## config.mk

```make
export PLATFORM = asap7
export DESIGN_NAME = calc_entry_ctrl
export DESIGN_NICKNAME = d
export VERILOG_FILES = /design/src/rtl/calc_entry_ctrl.sv
export SDC_FILE = /design/constraint.sdc
export NUM_CORES = 1
export LEC_CHECK = 0
export BUFFER_PORTS_ARGS = -buffer_cell BUFx2_ASAP7_75t_R
export CELL_PAD_IN_SITES_DETAIL_PLACEMENT = 0
export CELL_PAD_IN_SITES_GLOBAL_PLACEMENT = 1
export CORE_MARGIN = 1
export CORE_UTILIZATION = 52
export CORNER = BC
export DETAILED_ROUTE_END_ITERATION = 7
export PLACE_DENSITY = 0.85
export RECOVER_POWER = 50
export SYNTH_ARGS = -nofsm -noshare
export SYNTH_HDL_FRONTEND = slang
export SYNTH_SLANG_ARGS = --single-unit
```

## constraint.sdc

```tcl
# times in ps, capacitances in fF
create_clock -name clk -period 490 [get_ports clk]
set_input_delay 98 -clock clk [delete_from_list [all_inputs] [get_ports clk]]
set_output_delay 98 -clock clk [all_outputs]
set_load 10 [all_outputs]
```

## src/rtl/calc_entry_ctrl.sv

```systemverilog
// Calculator operand-entry and sequencing controller.
// Buttons edit two BCD operands and an operator, then launch and await the ALU.
module calc_entry_ctrl #(
    parameter int TIMEOUT = 1000
) (
    input  logic       clk,
    input  logic       rst,
    input  logic       btn_inc,
    input  logic       btn_next,
    input  logic       btn_op,
    input  logic       btn_eq,
    input  logic       alu_done,
    output logic [7:0] a_bcd,
    output logic [7:0] b_bcd,
    output logic [1:0] op,
    output logic [1:0] cursor,
    output logic       alu_start,
    output logic       busy,
    output logic       show,
    output logic       err
);

    localparam int CW = $clog2(TIMEOUT + 1);
    localparam logic [CW-1:0] LAST = CW'(TIMEOUT - 1);

    typedef enum logic [1:0] {
        ENTRY,
        CALC,
        SHOW
    } state_t;

    state_t        state;
    logic [CW-1:0] cnt;
    logic [3:0]    btns;
    logic [3:0]    sync1;
    logic [3:0]    sync2;
    logic [3:0]    hist;
    logic [3:0]    rise;
    logic          act_eq;
    logic          act_next;
    logic          act_inc;
    logic          act_op;

    // Bit order {eq, next, inc, op} matches edge priority, highest first.
    assign btns = {btn_eq, btn_next, btn_inc, btn_op};
    assign rise = sync2 & ~hist;

    assign act_eq   = rise[3];
    assign act_next = rise[2] & ~rise[3];
    assign act_inc  = rise[1] & ~|rise[3:2];
    assign act_op   = rise[0] & ~|rise[3:1];

    function automatic logic [3:0] bump(input logic [3:0] d);
        return (d >= 4'd9) ? 4'd0 : d + 4'd1;
    endfunction

    always_ff @(posedge clk or negedge rst) begin
        if (!rst) begin
            sync1 <= '0;
            sync2 <= '0;
            hist  <= '0;
        end else begin
            sync1 <= btns;
            sync2 <= sync1;
            hist  <= sync2;
        end
    end

    always_ff @(posedge clk or negedge rst) begin
        if (!rst) begin
            state     <= ENTRY;
            cnt       <= '0;
            a_bcd     <= '0;
            b_bcd     <= '0;
            op        <= '0;
            cursor    <= '0;
            alu_start <= 1'b0;
            busy      <= 1'b0;
            show      <= 1'b0;
            err       <= 1'b0;
        end else begin
            alu_start <= 1'b0;
            case (state)
                ENTRY: begin
                    unique case (1'b1)
                        act_eq: begin
                            state     <= CALC;
                            busy      <= 1'b1;
                            alu_start <= 1'b1;
                            cnt       <= '0;
                            err       <= 1'b0;
                        end
                        act_next: cursor <= cursor + 2'd1;
                        act_inc: begin
                            case (cursor)
                                2'd0: a_bcd[7:4] <= bump(a_bcd[7:4]);
                                2'd1: a_bcd[3:0] <= bump(a_bcd[3:0]);
                                2'd2: b_bcd[7:4] <= bump(b_bcd[7:4]);
                                default: b_bcd[3:0] <= bump(b_bcd[3:0]);
                            endcase
                        end
                        act_op: op <= op + 2'd1;
                        default: ;
                    endcase
                end
                CALC: begin
                    // The start cycle never counts as completion.
                    if (!alu_start && alu_done) begin
                        state <= SHOW;
                        busy  <= 1'b0;
                        show  <= 1'b1;
                        err   <= 1'b0;
                    end else if (cnt == LAST) begin
                        state <= SHOW;
                        busy  <= 1'b0;
                        show  <= 1'b1;
                        err   <= 1'b1;
                    end else begin
                        cnt <= cnt + CW'(1);
                    end
                end
                SHOW: begin
                    unique case (1'b1)
                        act_eq: begin
                            state <= ENTRY;
                            show  <= 1'b0;
                        end
                        act_next, act_inc: begin
                            state  <= ENTRY;
                            show   <= 1'b0;
                            a_bcd  <= '0;
                            b_bcd  <= '0;
                            cursor <= '0;
                        end
                        default: ;
                    endcase
                end
                default: begin
                    state <= ENTRY;
                    busy  <= 1'b0;
                    show  <= 1'b0;
                end
            endcase
        end
    end

endmodule

```

**Word-level counts from Yosys, hierarchy flattened**

Index checks and enable logic that the tools add are counted.

- Add/sub/neg operators: 7
- Magnitude comparators: 4
- Eq/ne operators: 17
- Mux-type cells: 38
- Bitwise operators: 8
- Reductions and logical operators: 24

Operator list:

| kind | count |
|---|---|
| 4-bit 2-to-1 mux | 8 |
| 8-bit one-hot mux with 2 select lines | 2 |
| 10-bit 2-to-1 mux | 3 |
| 8-bit 2-to-1 mux | 3 |
| 10-bit one-hot mux with 2 select lines | 1 |
| 4-bit AND reduction | 5 |
| 4-bit by 1-bit adder with 4-bit output (second input constant) | 4 |
| 4-bit >= comparator (second input constant) | 4 |
| 2-bit inequality test (second input constant) | 8 |
| 3-bit AND reduction | 5 |
| 2-bit 2-to-1 mux | 6 |
| 10-bit by 1-bit adder with 10-bit output (second input constant) | 1 |
| 10-bit == test (second input constant) | 1 |
| 1-bit 2-to-1 mux | 10 |
| 3-bit OR reduction | 3 |
| 2-bit by 1-bit inequality test with 1-bit output (second input constant) | 3 |
| 1-bit one-hot mux with 3 select lines | 2 |
| 2-bit one-hot mux with 3 select lines | 1 |
| 2-bit by 1-bit adder with 2-bit output (second input constant) | 2 |
| 4-bit AND | 1 |
| 2-bit by 1-bit == test with 1-bit output (second input constant) | 2 |
| 2-bit == test (second input constant) | 2 |
| 2-bit zero test | 2 |
| 4-bit inverter | 1 |
| other kinds (10) | 18 |

- Register bits after elaboration: 48
- Output and inout port bits: 24
- Logic and storage cells: 113

**Depth between registers and ports, before layout**

Gate-level depths: netlist (run 1).

- Word-level depth: 8
- Depth in mapped cells: 8

**Worst setup path before layout (run 1)**

Ideal clock, no wire load.

- Kind: input -> register
- Start point: in alu_done
- End point: reg cnt[4]
- Setup time: 14.6 ps
- Data arrival time: 196.9 ps
- Slack: 278.5 ps
- Cell stages on the path: 6
- Path buffers: 1
- Cell sequence: INVx1 -> OA211x2 -> BUFx6f -> AND3x1 -> XNOR2x2 -> AND2x2

- Longest elaborated chain between the ends: 3

RTL lines:

| item | RTL line | RTL |
|---|---|---|
| start: declaration | 12 | `input logic alu_done,` |
| 1-bit logical AND | 108 | `if (!alu_start && alu_done) begin` |
| 2-bit inequality test (no line) | - |  |
| 4-bit AND reduction (no line) | - |  |
| end signal: assignment | 119 | `cnt <= cnt + CW'(1);` |
| end: declaration | 33 | `logic [CW-1:0] cnt;` |

No other way between the ends.
A chain may end at the register's enable or synchronous reset.

**Worst setup path after layout (run 1)**

- Start point: reg cursor[1]
- End point: out cursor[1]

RTL lines:

| item | RTL line | RTL |
|---|---|---|
| start: declaration | 16 | `output logic [1:0] cursor,` |
| start signal: assignment | 93 | `act_next: cursor <= cursor + 2'd1;` |

No word-level cell between the ends.

==> impl_results.md, run 1 <==
- Synth warn: 1
- Die Footprint: 109 sq um
- Worst Setup Start Kind: flip-flop
- Total via count after detailed routing: 2637
- Fraction of power consumed by the clock network: 12.2%
- Ratio of cells with drive above 1 in the final layout: 25.2%
- Number of port buffers: 30
- Final nets: approximately 330
- Max FO, Critical Path: 6
- Root Driver: BUFx2_ASAP7_75t_R
- Post-route antenna net violation count: 0
- Largest net degree at the start of global routing: 49
- CTS tree: built
- Worst-Skew Late Latency: 43 ps
- Remaining routing DRC violations: 0
- Initial core utilization: a little over half
- Overflow left after global routing: 0
- Placer congestion estimate: about 0.55
- Combinational power share: 53.0%
- Unrepaired setup endpoints after global routing: no
- Clock skew: 5.02 ps
- Final hold violation count: 0
- Cell Pwr Density: 14500 mW/mm^2
- Library cells used by synthesis: 38
- Maximum Capacitance Violations: 0
- Class of the worst hold path: flip-flop to flip-flop
- Post-Synthesis Mean Instance Area: 0.150 sq um
- Arrival time at the worst endpoint: 162 ps
- Sink count of the clock tree: 48
- Post-cts hold buffer count: 0
- Portion of the post-synthesis area used by sequential elements: between 40% and 50%
- Max Root-Sink Buffers: 2
- Htree depth: 2
- Synthesized flop and latch total: 48
- Status: complete, no violations
- Sequential power share: 34.8%
- Layout Area Growth over Synthesis: 15.2%
- Post-route minimum period: between 200 and 300 ps
- Clock slew at the register clock pins of the worst setup and hold paths: ~33 ps
- Slew headroom: between 40 and 50%
- Number of global-route vias before repair: ~2300
- Portion of the clock cycle consumed by the worst path in the final layout: 53.0%
- Routed via count divided by cell count: 6.81
- Detailed-routing iteration count for the pre-antenna-repair pass: 4
- Switching power total: 312 uW
- Per-cell routed wire length: 1.63 um
- Count of routing violations after the opening detailed-route iteration: 60
- Final standard cell utilization of the core: 60.7%
- Post-synthesis cell count: around 250
- Overall global routing resource usage: 7.29%
- Total setup violations reported at the end of the flow: 0
- Net switching share of the total power: 50.0%
- IR drop worst, VDD: approximately 2.8 mV
- Total standard cell area after synthesis: 37.2 sq um
- Final Routed Wirelength: 632 um
- Transition time at the pin with the least slew margin: 161 ps
- Leakage power: ~19 nW
- Final HPWL from detailed placement: 456 um
- Horiz. Die Dim: about 10 um
- Die boundary height: 10.5 um
- Slew Limit Fails: 0
- Total of cells resized after clock tree synthesis: 0
- Setup TNS: 0 ps
- Critical path capture point type: output pin
- Internal power summed over all cells: 311 uW
- I/O pin cnt: 31
- Setup CP Type: flip-flop to output pin
- Antenna diode count: 0
- Data required, critical path: slightly below 400 ps
- Area of the core: 70.5 sq um
- Post-CTS setup-driven buffer insertion count: 0
- Clock buffers created by TritonCTS: 5
- First-pass GRT wire length: 1060 um
- Max Freq: between 3000 and 4000 MHz
- Rows: 31
sequential cells by signal (all words and copies together) (netlist names):
| register | flops |
|---|---|
| b_bcd | 8 |
| hist | 4 |
| err | 1 |
| cnt | 10 |
| cursor | 2 |
| sync2 | 4 |
| a_bcd | 8 |
| alu_start | 1 |
| op | 2 |
| sync1 | 4 |
| state | 2 |
| busy | 1 |
| show | 1 |
cells by family after synthesis:
logic type                count (synthesis)  synth area share, %
and+or+nand+nor                          75                 19.9
AOI/OAI and AO/OA                        69                 20.9
buffers and inverters                    51                 8.32
DFF                                      48                 49.0
xor gates and xnor gates                  4                 1.77
other                                     1                0.118
power by group through the flow:
stage	clock (mW)	sequential, mW	combinational, mW
finish	0.0758	0.217	0.330
global placement	0	0.220	0.328
CTS	0.0774	0.217	0.330
floorplan	0	0.211	0.300
detailed placement	0	0.221	0.330
global route	0.0806	0.221	0.341
cells in the final DEF, fill, tap and decap left out, drive strengths merged, types with 2 or more instances in the layout:
cell,Yosys,final
BUF,8,36
AND3,12,12
NOR2,7,7
AO22,3,3
AOI21,2,2
XNOR2,4,4
AND2,9,9
OR3,12,12
OR4,2,2
TIEHI,1,48
OA21,5,5
OAI21,8,8
INV,43,45
AND4,5,5
AO32,4,4
AO21,27,27
NAND2,10,10
NOR3,4,4
DFFASRHQN,48,48
OA211,11,11
AO211,2,2
AND5,12,12
OAI22,2,2
critical path, stage by stage, from the launching register on:
cell and delay, ps:
DFFASRHQNx1_ASAP7_75t_R 62, INVx1_ASAP7_75t_R 25, BUFx2_ASAP7_75t_R 31
metrics by stage:
step	instances	setup WS, ps	cell area [sq um]	total power [mW]	hold WS (ps)
detailed placement	379	241	42.1	0.550	31.5
global route	387	222	42.8	0.643	32.1
global placement	379	249	42.1	0.548	31.1
finish	387	230	42.8	0.622	31.5
floorplan	295	278	39.2	0.511	30.8
CTS	387	231	42.8	0.624	31.9
synth_stat cells, drive strengths merged:
library cell  number  area, sq um
INV               43         2.00
AOI21              2        0.233
NAND2             10        0.933
NOR3               4        0.642
AO211              2        0.467
AO21              27         2.41
OA21               5        0.510
AND3              12         1.05
AO33               1        0.146
OR5                1        0.131
OR3               12         1.05
NOR2               7        0.612
AOI22              1        0.146
XNOR2              4        0.656
OR4                2        0.204
AND2               9        0.787
OAI22              2        0.292
AO32               4        0.481
AND4               5        0.510
OA222              1        0.175
BUF                8         1.09
TIEHI              1       0.0437
AND5              12         1.40
OR2                1       0.0875
OA22               1        0.146
DFFASRHQN         48         18.2
OAI21              8        0.933
OA211             11         1.28
OA33               1        0.146
AO22               3        0.394
layout make-up:
type / instances / area (sq um)
tie cells: 48 / 2.10
multi-input cells: 148 / 15.8
well taps: 62 / 1.81
inverters: 43 / 1.97
clock inverters: 2 / 0.175
fillers: 418 / 27.7
flip-flops and latches: 48 / 18.2
repair buffers: 30 / 2.19
clock buffers: 6 / 0.539
worst paths after layout:
kind,startpoint,end,slack [ps],cells past startpoint
setup / recovery,cursor[1],cursor[1],230,2
hold / removal,sync2[0],hist[0],32,1
setup reg to reg,state[1],b_bcd[6],231,5
hold reg to reg,sync2[0],hist[0],32,1
max in group asynchronous,rst,sync1[2],375,1
min in group asynchronous,rst,b_bcd[4],78,1
layer usage:
metal / global-route usage [%] / vias up / routed length, um / part of all wire, %
M1: - / 981 / - / -
M2: 17.2 / 1468 / 241 / 38
M3: 14.4 / 166 / 314 / 50
M4: 2.35 / 22 / 61 / 9.7
M5: 1.76 / 0 / 14 / 2.2
M6: 0 / 0 / 0 / 0
M7: 0 / - / 0 / 0
Power figures use the tool's default switching activity.
==> inputs of run 2 (changes only) <==
--- a/config.mk
+++ b/config.mk
@@ -9,10 +9,10 @@
 export CELL_PAD_IN_SITES_DETAIL_PLACEMENT = 0
 export CELL_PAD_IN_SITES_GLOBAL_PLACEMENT = 1
 export CORE_MARGIN = 1
-export CORE_UTILIZATION = 52
+export CORE_UTILIZATION = 43
 export CORNER = BC
 export DETAILED_ROUTE_END_ITERATION = 7
-export PLACE_DENSITY = 0.85
+export PLACE_DENSITY = 0.75
 export RECOVER_POWER = 50
 export SYNTH_ARGS = -nofsm -noshare
 export SYNTH_HDL_FRONTEND = slang
==> constraint.sdc (replaced) <==
# times in ps, capacitances in fF
create_clock -name clk -period 210 [get_ports clk]
set_input_delay 42 -clock clk [delete_from_list [all_inputs] [get_ports clk]]
set_output_delay 42 -clock clk [all_outputs]
set_load 10 [all_outputs]
==> run 2 against run 1 <==
- via count grew 1.4%
- non-clock buffer count grew 21
- highest routed layer unchanged
- first-iteration DRC count grew 27%
- cell area grew 4.5%
- core utilization shrank 7.9 points
- sequential cell count is the same
- sequential share of layout area shrank 1.8 points
- count of clock-buffer cells in the layout shrank 1
- sequential power grew 120%
- clock skew shrank 0.12 ps
- hold slack lost 30 ps
- register-to-register slack lost 220 ps
==> impl_results.md, run 2 (synthesis results as in run 1) <==
- Rows: 34 (+9.7%)
- Clock skew: 4.90 ps (-0.119 ps)
- CTS tree: built
- Maximum Capacitance Violations: 0 (unchanged)
- Internal power summed over all cells: 749 uW (+140%)
- CP bufs+invs: 0 (-2)
- Htree depth: 2 (unchanged)
- Worst path setup slack after routing: 7.31 ps (-223 ps)
- Final nets: 352 (+6.3%)
- Clock buffers created by TritonCTS: 5 (unchanged)
- Initial core utilization: 43.8% (-8.9 points)
- Number of port buffers: 30 (unchanged)
- Data required, critical path: 240 ps (-152 ps)
- Total via count after detailed routing: 2675 (+1.4%)
- Switching power total: 743 uW (+140%)
- Top flop regs: cnt: 10 flops, a_bcd: 8 flops, b_bcd: 8 flops
- Register bank with the most flops: cnt
- Overall global routing resource usage: 6.68% (-0.61 points)
- Arrival time at the worst endpoint: 232 ps (+71 ps)
- Class of the worst hold path: input port to asynchronous set/reset pin
- Portion of the clock cycle consumed by the worst path in the final layout: 96.5%
- Number of non-filler instances in the completed layout: 414 (+7.0%)
- M2 Usage GRT: 15.9% (-1.3 points)
- Routed via count divided by cell count: 6.46 (-5.2%)
- Total of cells resized after clock tree synthesis: 0 (unchanged)
- Sequential power share: 32.5% (-2.3 points)
- Post-route minimum period: between 200 and 250 ps
- Most frequent cells in the layout: 48 x DFFASRHQNx1_ASAP7_75t_R, 48 x TIEHIx1_ASAP7_75t_R, 40 x BUFx2_ASAP7_75t_R
- Setup TNS: 0 ps (unchanged)
- Ratio of cells with drive above 1 in the final layout: 30.3% (+5.1 points)
- Internal reg-to-reg setup slack: 7 ps (-224 ps)
- Critical path capture point type: flip-flop
- Max Freq: 4930 MHz
- Sink count of the clock tree: 48 (unchanged)
- Flip-flop count of the largest register, all copies and words added: 10 (unchanged)
- Net switching share of the total power: 49.8% (-0.24 points)
- Detailed-routing iteration count for the pre-antenna-repair pass: 4 (unchanged)
- Horiz. Die Dim: 11.3 um (+8.1%)
- Die boundary height: 11.3 um (+8.1%)
- Total setup violations reported at the end of the flow: 0 (unchanged)
- Root Driver: BUFx2_ASAP7_75t_R
- Fraction of power consumed by the clock network: 11.1% (-1.1 points)
- Final HPWL from detailed placement: 496 um (+8.8%)
- Max FO, Critical Path: 7 (+1)
- Placed Cells: 396 (+4.5%)
- Layout Area Growth over Synthesis: 20.4%
- Final Routed Wirelength: 669 um (+5.9%)
- Worst Hold Slack: 1.25 ps (-30.3 ps)
- IR drop worst, VDD: 8.13 mV (+190%)
- Per-cell routed wire length: 1.62 um (-1.0%)
- Post-route antenna net violation count: 0 (unchanged)
- Family of cells with the greatest summed delay on the critical path: simple AND/OR/NAND/NOR gates
- Critical path's largest stage delay: 52 ps (-10 ps)
- Worst-Skew Late Latency: 44 ps (about the same)
- Cell Pwr Density: 33400 mW/mm^2 (+130%)
- Max Root-Sink Buffers: 2 (unchanged)
- Final hold violation count: 0 (unchanged)
- First-pass GRT wire length: 1090 um (+2.8%)
- Die Footprint: 128 sq um (+17%)
- Worst Setup Start Kind: flip-flop
- Area of the core: 84.8 sq um (+20%)
- Max stage delay cell, worst path: DFFASRHQNx1_ASAP7_75t_R
- M4 Use GR: 2.10% (-0.25 points)
- Unrepaired setup endpoints after global routing: no
- CP cell instances: OR4x1 > OR5x2 > NAND2x2 > AO21x1 > AO32x2
- Status: complete, no violations
- Overall power after layout: 1.49 mW (+140%)
- Slew Limit Fails: 0 (unchanged)
- Remaining routing DRC violations: 0 (unchanged)
- Setup slack after placement: 3.80 ps (-237 ps)
- Antenna diode count: 0 (unchanged)
- Busiest layer in global routing: M2
- Number of global-route vias before repair: 2390 (+2.0%)
- I/O pin cnt: 31 (unchanged)
- Leakage power: 21.1 nW (+11%)
- Transition time at the pin with the least slew margin: 90.0 ps (-70.8 ps)
- Setup CP Type: flip-flop to flip-flop
- Overflow left after global routing: 0 (unchanged)
- Placer congestion estimate: 0.523 (-4.5%)
- M3 Resource Use GR: 13.0% (-1.4 points)
- Largest net degree at the start of global routing: 28 (-43%)
- Combinational power share: 56.4% (+3.4 points)
- Clock slew at the register clock pins of the worst setup and hold paths: 36 ps (+3 ps)
- Count of routing violations after the opening detailed-route iteration: 76 (+27%)
- Slew headroom: 71.9% (+22 points)
[run 2: final cells by class]
cell class                 count  area (sq um)
tap                           68          1.98
tie                           48          2.10
timing repair buffer          51          4.01
clock buffer                   5         0.365
inverter                      43          2.00
fill                         485          40.0
sequential                    48          18.2
multi-input combinational    148          15.8
clock inverter                 3         0.262
[run 2: final timing paths]
| path | cells past startpoint | end | from |
|---|---|---|---|
| worst max register to register | 5 | show | cnt[8] |
| min in group clk | 2 | sync1[3] | btn_eq |
| worst min register to register | 1 | sync2[2] | sync1[2] |
| max in group asynchronous | 2 | sync1[2] | rst |
| worst min-delay path | 1 | b_bcd[6] | rst |
| worst max-delay path | 5 | show | cnt[8] |
[run 2: layer usage]
metal,vias up,wire length (um)
M2,1517,259
M1,1023,-
M6,0,0
M7,-,0
M5,0,17
M3,115,342
M4,20,50
[run 2: power groups by stage]
stage | Clock (mW) | Sequential, mW | Combinational (mW)
after floorplan | 0 | 0.492 | 0.699
after global placement | 0 | 0.496 | 0.828
after detailed placement | 0 | 0.496 | 0.832
after CTS | 0.171 | 0.488 | 0.835
after global routing | 0.179 | 0.492 | 0.876
final | 0.165 | 0.486 | 0.841
[run 2: metrics by stage]
stage | util [%] | instance area [sq um]
final | 52.8 | 44.7
after global routing | 52.8 | 44.7
after CTS | 52.3 | 44.4
after detailed placement | 51.2 | 43.4
after global placement | 51.2 | 43.4
after floorplan | - | 39.2
[run 2: worst reg2reg max path, stage delays in order, from the launching register on]
cell and delay [ps]:
DFFASRHQNx1_ASAP7_75t_R 52, OR4x1_ASAP7_75t_R 35, OR5x2_ASAP7_75t_R 47, NAND2x2_ASAP7_75t_R 18, AO21x1_ASAP7_75t_R 17, AO32x2_ASAP7_75t_R 20
[run 2: repair_timing]
item,in CTS,in global routing
hold buffers,4,0
endpoints found under the hold margin,4,0
endpoints found under the setup margin,4,5
pin swaps,0,0
setup buffers,1,5
==> inputs of run 3 (changes only) <==
--- a/config.mk
+++ b/config.mk
@@ -9,10 +9,10 @@
 export CELL_PAD_IN_SITES_DETAIL_PLACEMENT = 0
 export CELL_PAD_IN_SITES_GLOBAL_PLACEMENT = 1
 export CORE_MARGIN = 1
-export CORE_UTILIZATION = 43
+export CORE_UTILIZATION = 52
 export CORNER = BC
 export DETAILED_ROUTE_END_ITERATION = 7
-export PLACE_DENSITY = 0.75
+export PLACE_DENSITY = 0.85
 export RECOVER_POWER = 50
 export SYNTH_ARGS = -nofsm -noshare
 export SYNTH_HDL_FRONTEND = slang
==> constraint.sdc (replaced) <==
# times in ps, capacitances in fF
create_clock -name clk -period 250 [get_ports clk]
set_input_delay 50 -clock clk [delete_from_list [all_inputs] [get_ports clk]]
set_output_delay 50 -clock clk [all_outputs]
set_load 10 [all_outputs]
==> run 3 against run 2 <==
- routed wire length shrank 5.8%
- sequential power shrank 13%
- register-to-register slack gained 26 ps
- die area shrank 14%
- sequential share of layout area grew 1.4 points
- critical path depth shrank 1
- clock skew grew 0.17 ps
- first-iteration DRC count shrank 41%
- clock power shrank 9.7%
- power shrank 18%
- combinational power shrank 22%
- critical endpoint is now b_bcd[6]
==> impl_results.md, run 3 (synthesis results as in run 1) <==
- Clock slew at the register clock pins of the worst setup and hold paths: 34 ps (-2 ps)
- Remaining routing DRC violations: 0 (unchanged)
- Number of global-route vias before repair: 2278 (-4.7%)
- Die boundary height: 10.5 um (-7.5%)
- Area of the core: 70.5 sq um (-17%)
- Worst Setup Start Kind: flip-flop
- Final hold violation count: 0 (unchanged)
- Htree depth: 2 (unchanged)
- Antenna diode count: 0 (unchanged)
- Final Routed Wirelength: 630 um (-5.8%)
- Worst Hold Slack: 2.06 ps (+0.814 ps)
- Worst-Skew Late Latency: 43 ps (about the same)
- Per-cell routed wire length: 1.60 um (-0.80%)
- Critical path capture point type: flip-flop
- Count of routing violations after the opening detailed-route iteration: 45 (-41%)
- Setup TNS: 0 ps (unchanged)
- I/O pin cnt: 31 (unchanged)
- Class of the worst hold path: input port to flip-flop
- Internal reg-to-reg setup slack: 33 ps (+26 ps)
- IR drop worst, VDD: 8.19 mV (+0.77%)
- Clock buffers created by TritonCTS: 5 (unchanged)
- Total setup violations reported at the end of the flow: 0 (unchanged)
- Endpoint with the worst hold slack: sync1[2]
- Initial core utilization: 52.7% (+8.9 points)
- Max Freq: 4610 MHz (-6.6%)
- Overall global routing resource usage: 7.19% (+0.51 points)
- Detailed-routing iteration count for the pre-antenna-repair pass: 3 (-1)
- Max Root-Sink Buffers: 2 (unchanged)
- Capture point of the worst reg-to-reg path: b_bcd[6]
- Cell Pwr Density: 28400 mW/mm^2 (-15%)
- Slew headroom: 52.0% (-20 points)
- Rows: 31 (-8.8%)
- Die Footprint: 109 sq um (-14%)
- First-pass GRT wire length: 1050 um (-4.2%)
- Largest net degree at the start of global routing: 49 (+75%)
- Final HPWL from detailed placement: 457 um (-7.9%)
- Placer congestion estimate: 0.557 (+6.4%)
- Most frequent cells in the layout: 48 x DFFASRHQNx1_ASAP7_75t_R, 48 x TIEHIx1_ASAP7_75t_R, 40 x INVx1_ASAP7_75t_R
- Setup CP Type: flip-flop to flip-flop
- Slew Limit Fails: 0 (unchanged)
- Unrepaired setup endpoints after global routing: no
- Sink count of the clock tree: 48 (unchanged)
- Flip-flop count of the largest register, all copies and words added: 10 (unchanged)
- Overflow left after global routing: 0 (unchanged)
- Arrival time at the worst endpoint: 246 ps (+14 ps)
- Leakage power: 19.5 nW (-7.6%)
- Transition time at the pin with the least slew margin: 154 ps (+63.6 ps)
- Register bank with the most flops: cnt
- Status: complete, no violations
- Origin of the critical flop-to-flop path: state[0]
- Worst Reg-to-Reg Cells: 4 (-1)
- Hold Path Stages: 1
- Max FO, Critical Path: 15 (+8)
- CTS tree: built
- Ratio of cells with drive above 1 in the final layout: 26.6% (-3.8 points)
- Layout Area Growth over Synthesis: 16.5%
- Final nets: 337 (-4.3%)
- Maximum Capacitance Violations: 0 (unchanged)
- Data required, critical path: 279 ps (+39 ps)
- Root Driver: BUFx2_ASAP7_75t_R
- Clock skew: 5.07 ps (+0.165 ps)
- Post-route minimum period: 217 ps (+14.2 ps)
- Number of port buffers: 30 (unchanged)
- Portion of the clock cycle consumed by the worst path in the final layout: 86.8% (-9.8 points)
- Routed via count divided by cell count: 6.74 (+4.3%)
- Total via count after detailed routing: 2648 (-1.0%)
- Post-route antenna net violation count: 0 (unchanged)
- Filler instances: 418 (-14%)
- Top flop regs: cnt: 10 flops, a_bcd: 8 flops, b_bcd: 8 flops
- Hold wc startpoint: btn_next
- Horiz. Die Dim: 10.5 um (-7.5%)
## run 3: repair_timing
action                                 CTS  global route
hold buffers                             0             3
gates resized for setup                  0             0
setup buffers                            0             0
endpoints found under the hold margin    0             3
## run 3: area by class of cell
cell class | instances | area (sq um) | area share (%)
clock buffers | 6 | 0.539 | 1.25
repair buffers | 36 | 2.67 | 6.17
well taps | 62 | 1.81 | 4.18
tie cells | 48 | 2.10 | 4.85
multi-input cells | 148 | 15.8 | 36.6
flip-flops and latches | 48 | 18.2 | 42.0
inverters | 43 | 1.97 | 4.55
clock inverters | 2 | 0.175 | 0.404
## run 3: layer usage
layer	global-route usage, %	wire length, um	vias to the layer above
M7	0	0	-
M6	0	0	0
M5	1.80	15	0
M4	2.20	54	23
M3	13.9	307	151
M2	17.4	253	1481
M1	-	-	993
## run 3: worst max path at each step
| stage | startpoint | end | slack (ps) | cells after the start |
|---|---|---|---|---|
| 4_1_cts | state[0] | b_bcd[2] | 34 | 4 |
| 5_1_grt | state[0] | b_bcd[2] | 27 | 4 |
| 6_report | state[0] | b_bcd[6] | 33 | 4 |
| 3_5_place_dp | state[0] | b_bcd[6] | 41 | 4 |
| 3_3_place_gp | state[0] | b_bcd[2] | 41 | 4 |
| 2_1_floorplan | cnt[5] | show | 50 | 5 |
## run 3: stage by stage
stage          area (sq um)  util [%]  total power [mW]  setup slack (ps)  instances
3_3_place_gp           42.4      60.1              1.09              41.5        382
5_1_grt                43.3      61.4              1.27              27.4        393
4_1_cts                43.1      61.1              1.23              33.7        390
6_report               43.3      61.4              1.23              33.1        393
3_5_place_dp           42.4      60.1              1.09              41.0        382
2_1_floorplan          39.2         -              1.00              50.3        295
## run 3: worst max-delay path, cell delays in order, from the launching register on
cell and delay, ps:
DFFASRHQNx1_ASAP7_75t_R 72, OA21x2_ASAP7_75t_R 28, AO33x2_ASAP7_75t_R 48, NAND2x1_ASAP7_75t_R 28, AO211x2_ASAP7_75t_R 24
## run 3: where the power goes
group	internal, mW	switching (mW)
logic	0.236	0.423
registers	0.330	0.0913
clock network	0.0516	0.0972
total	0.618	0.611
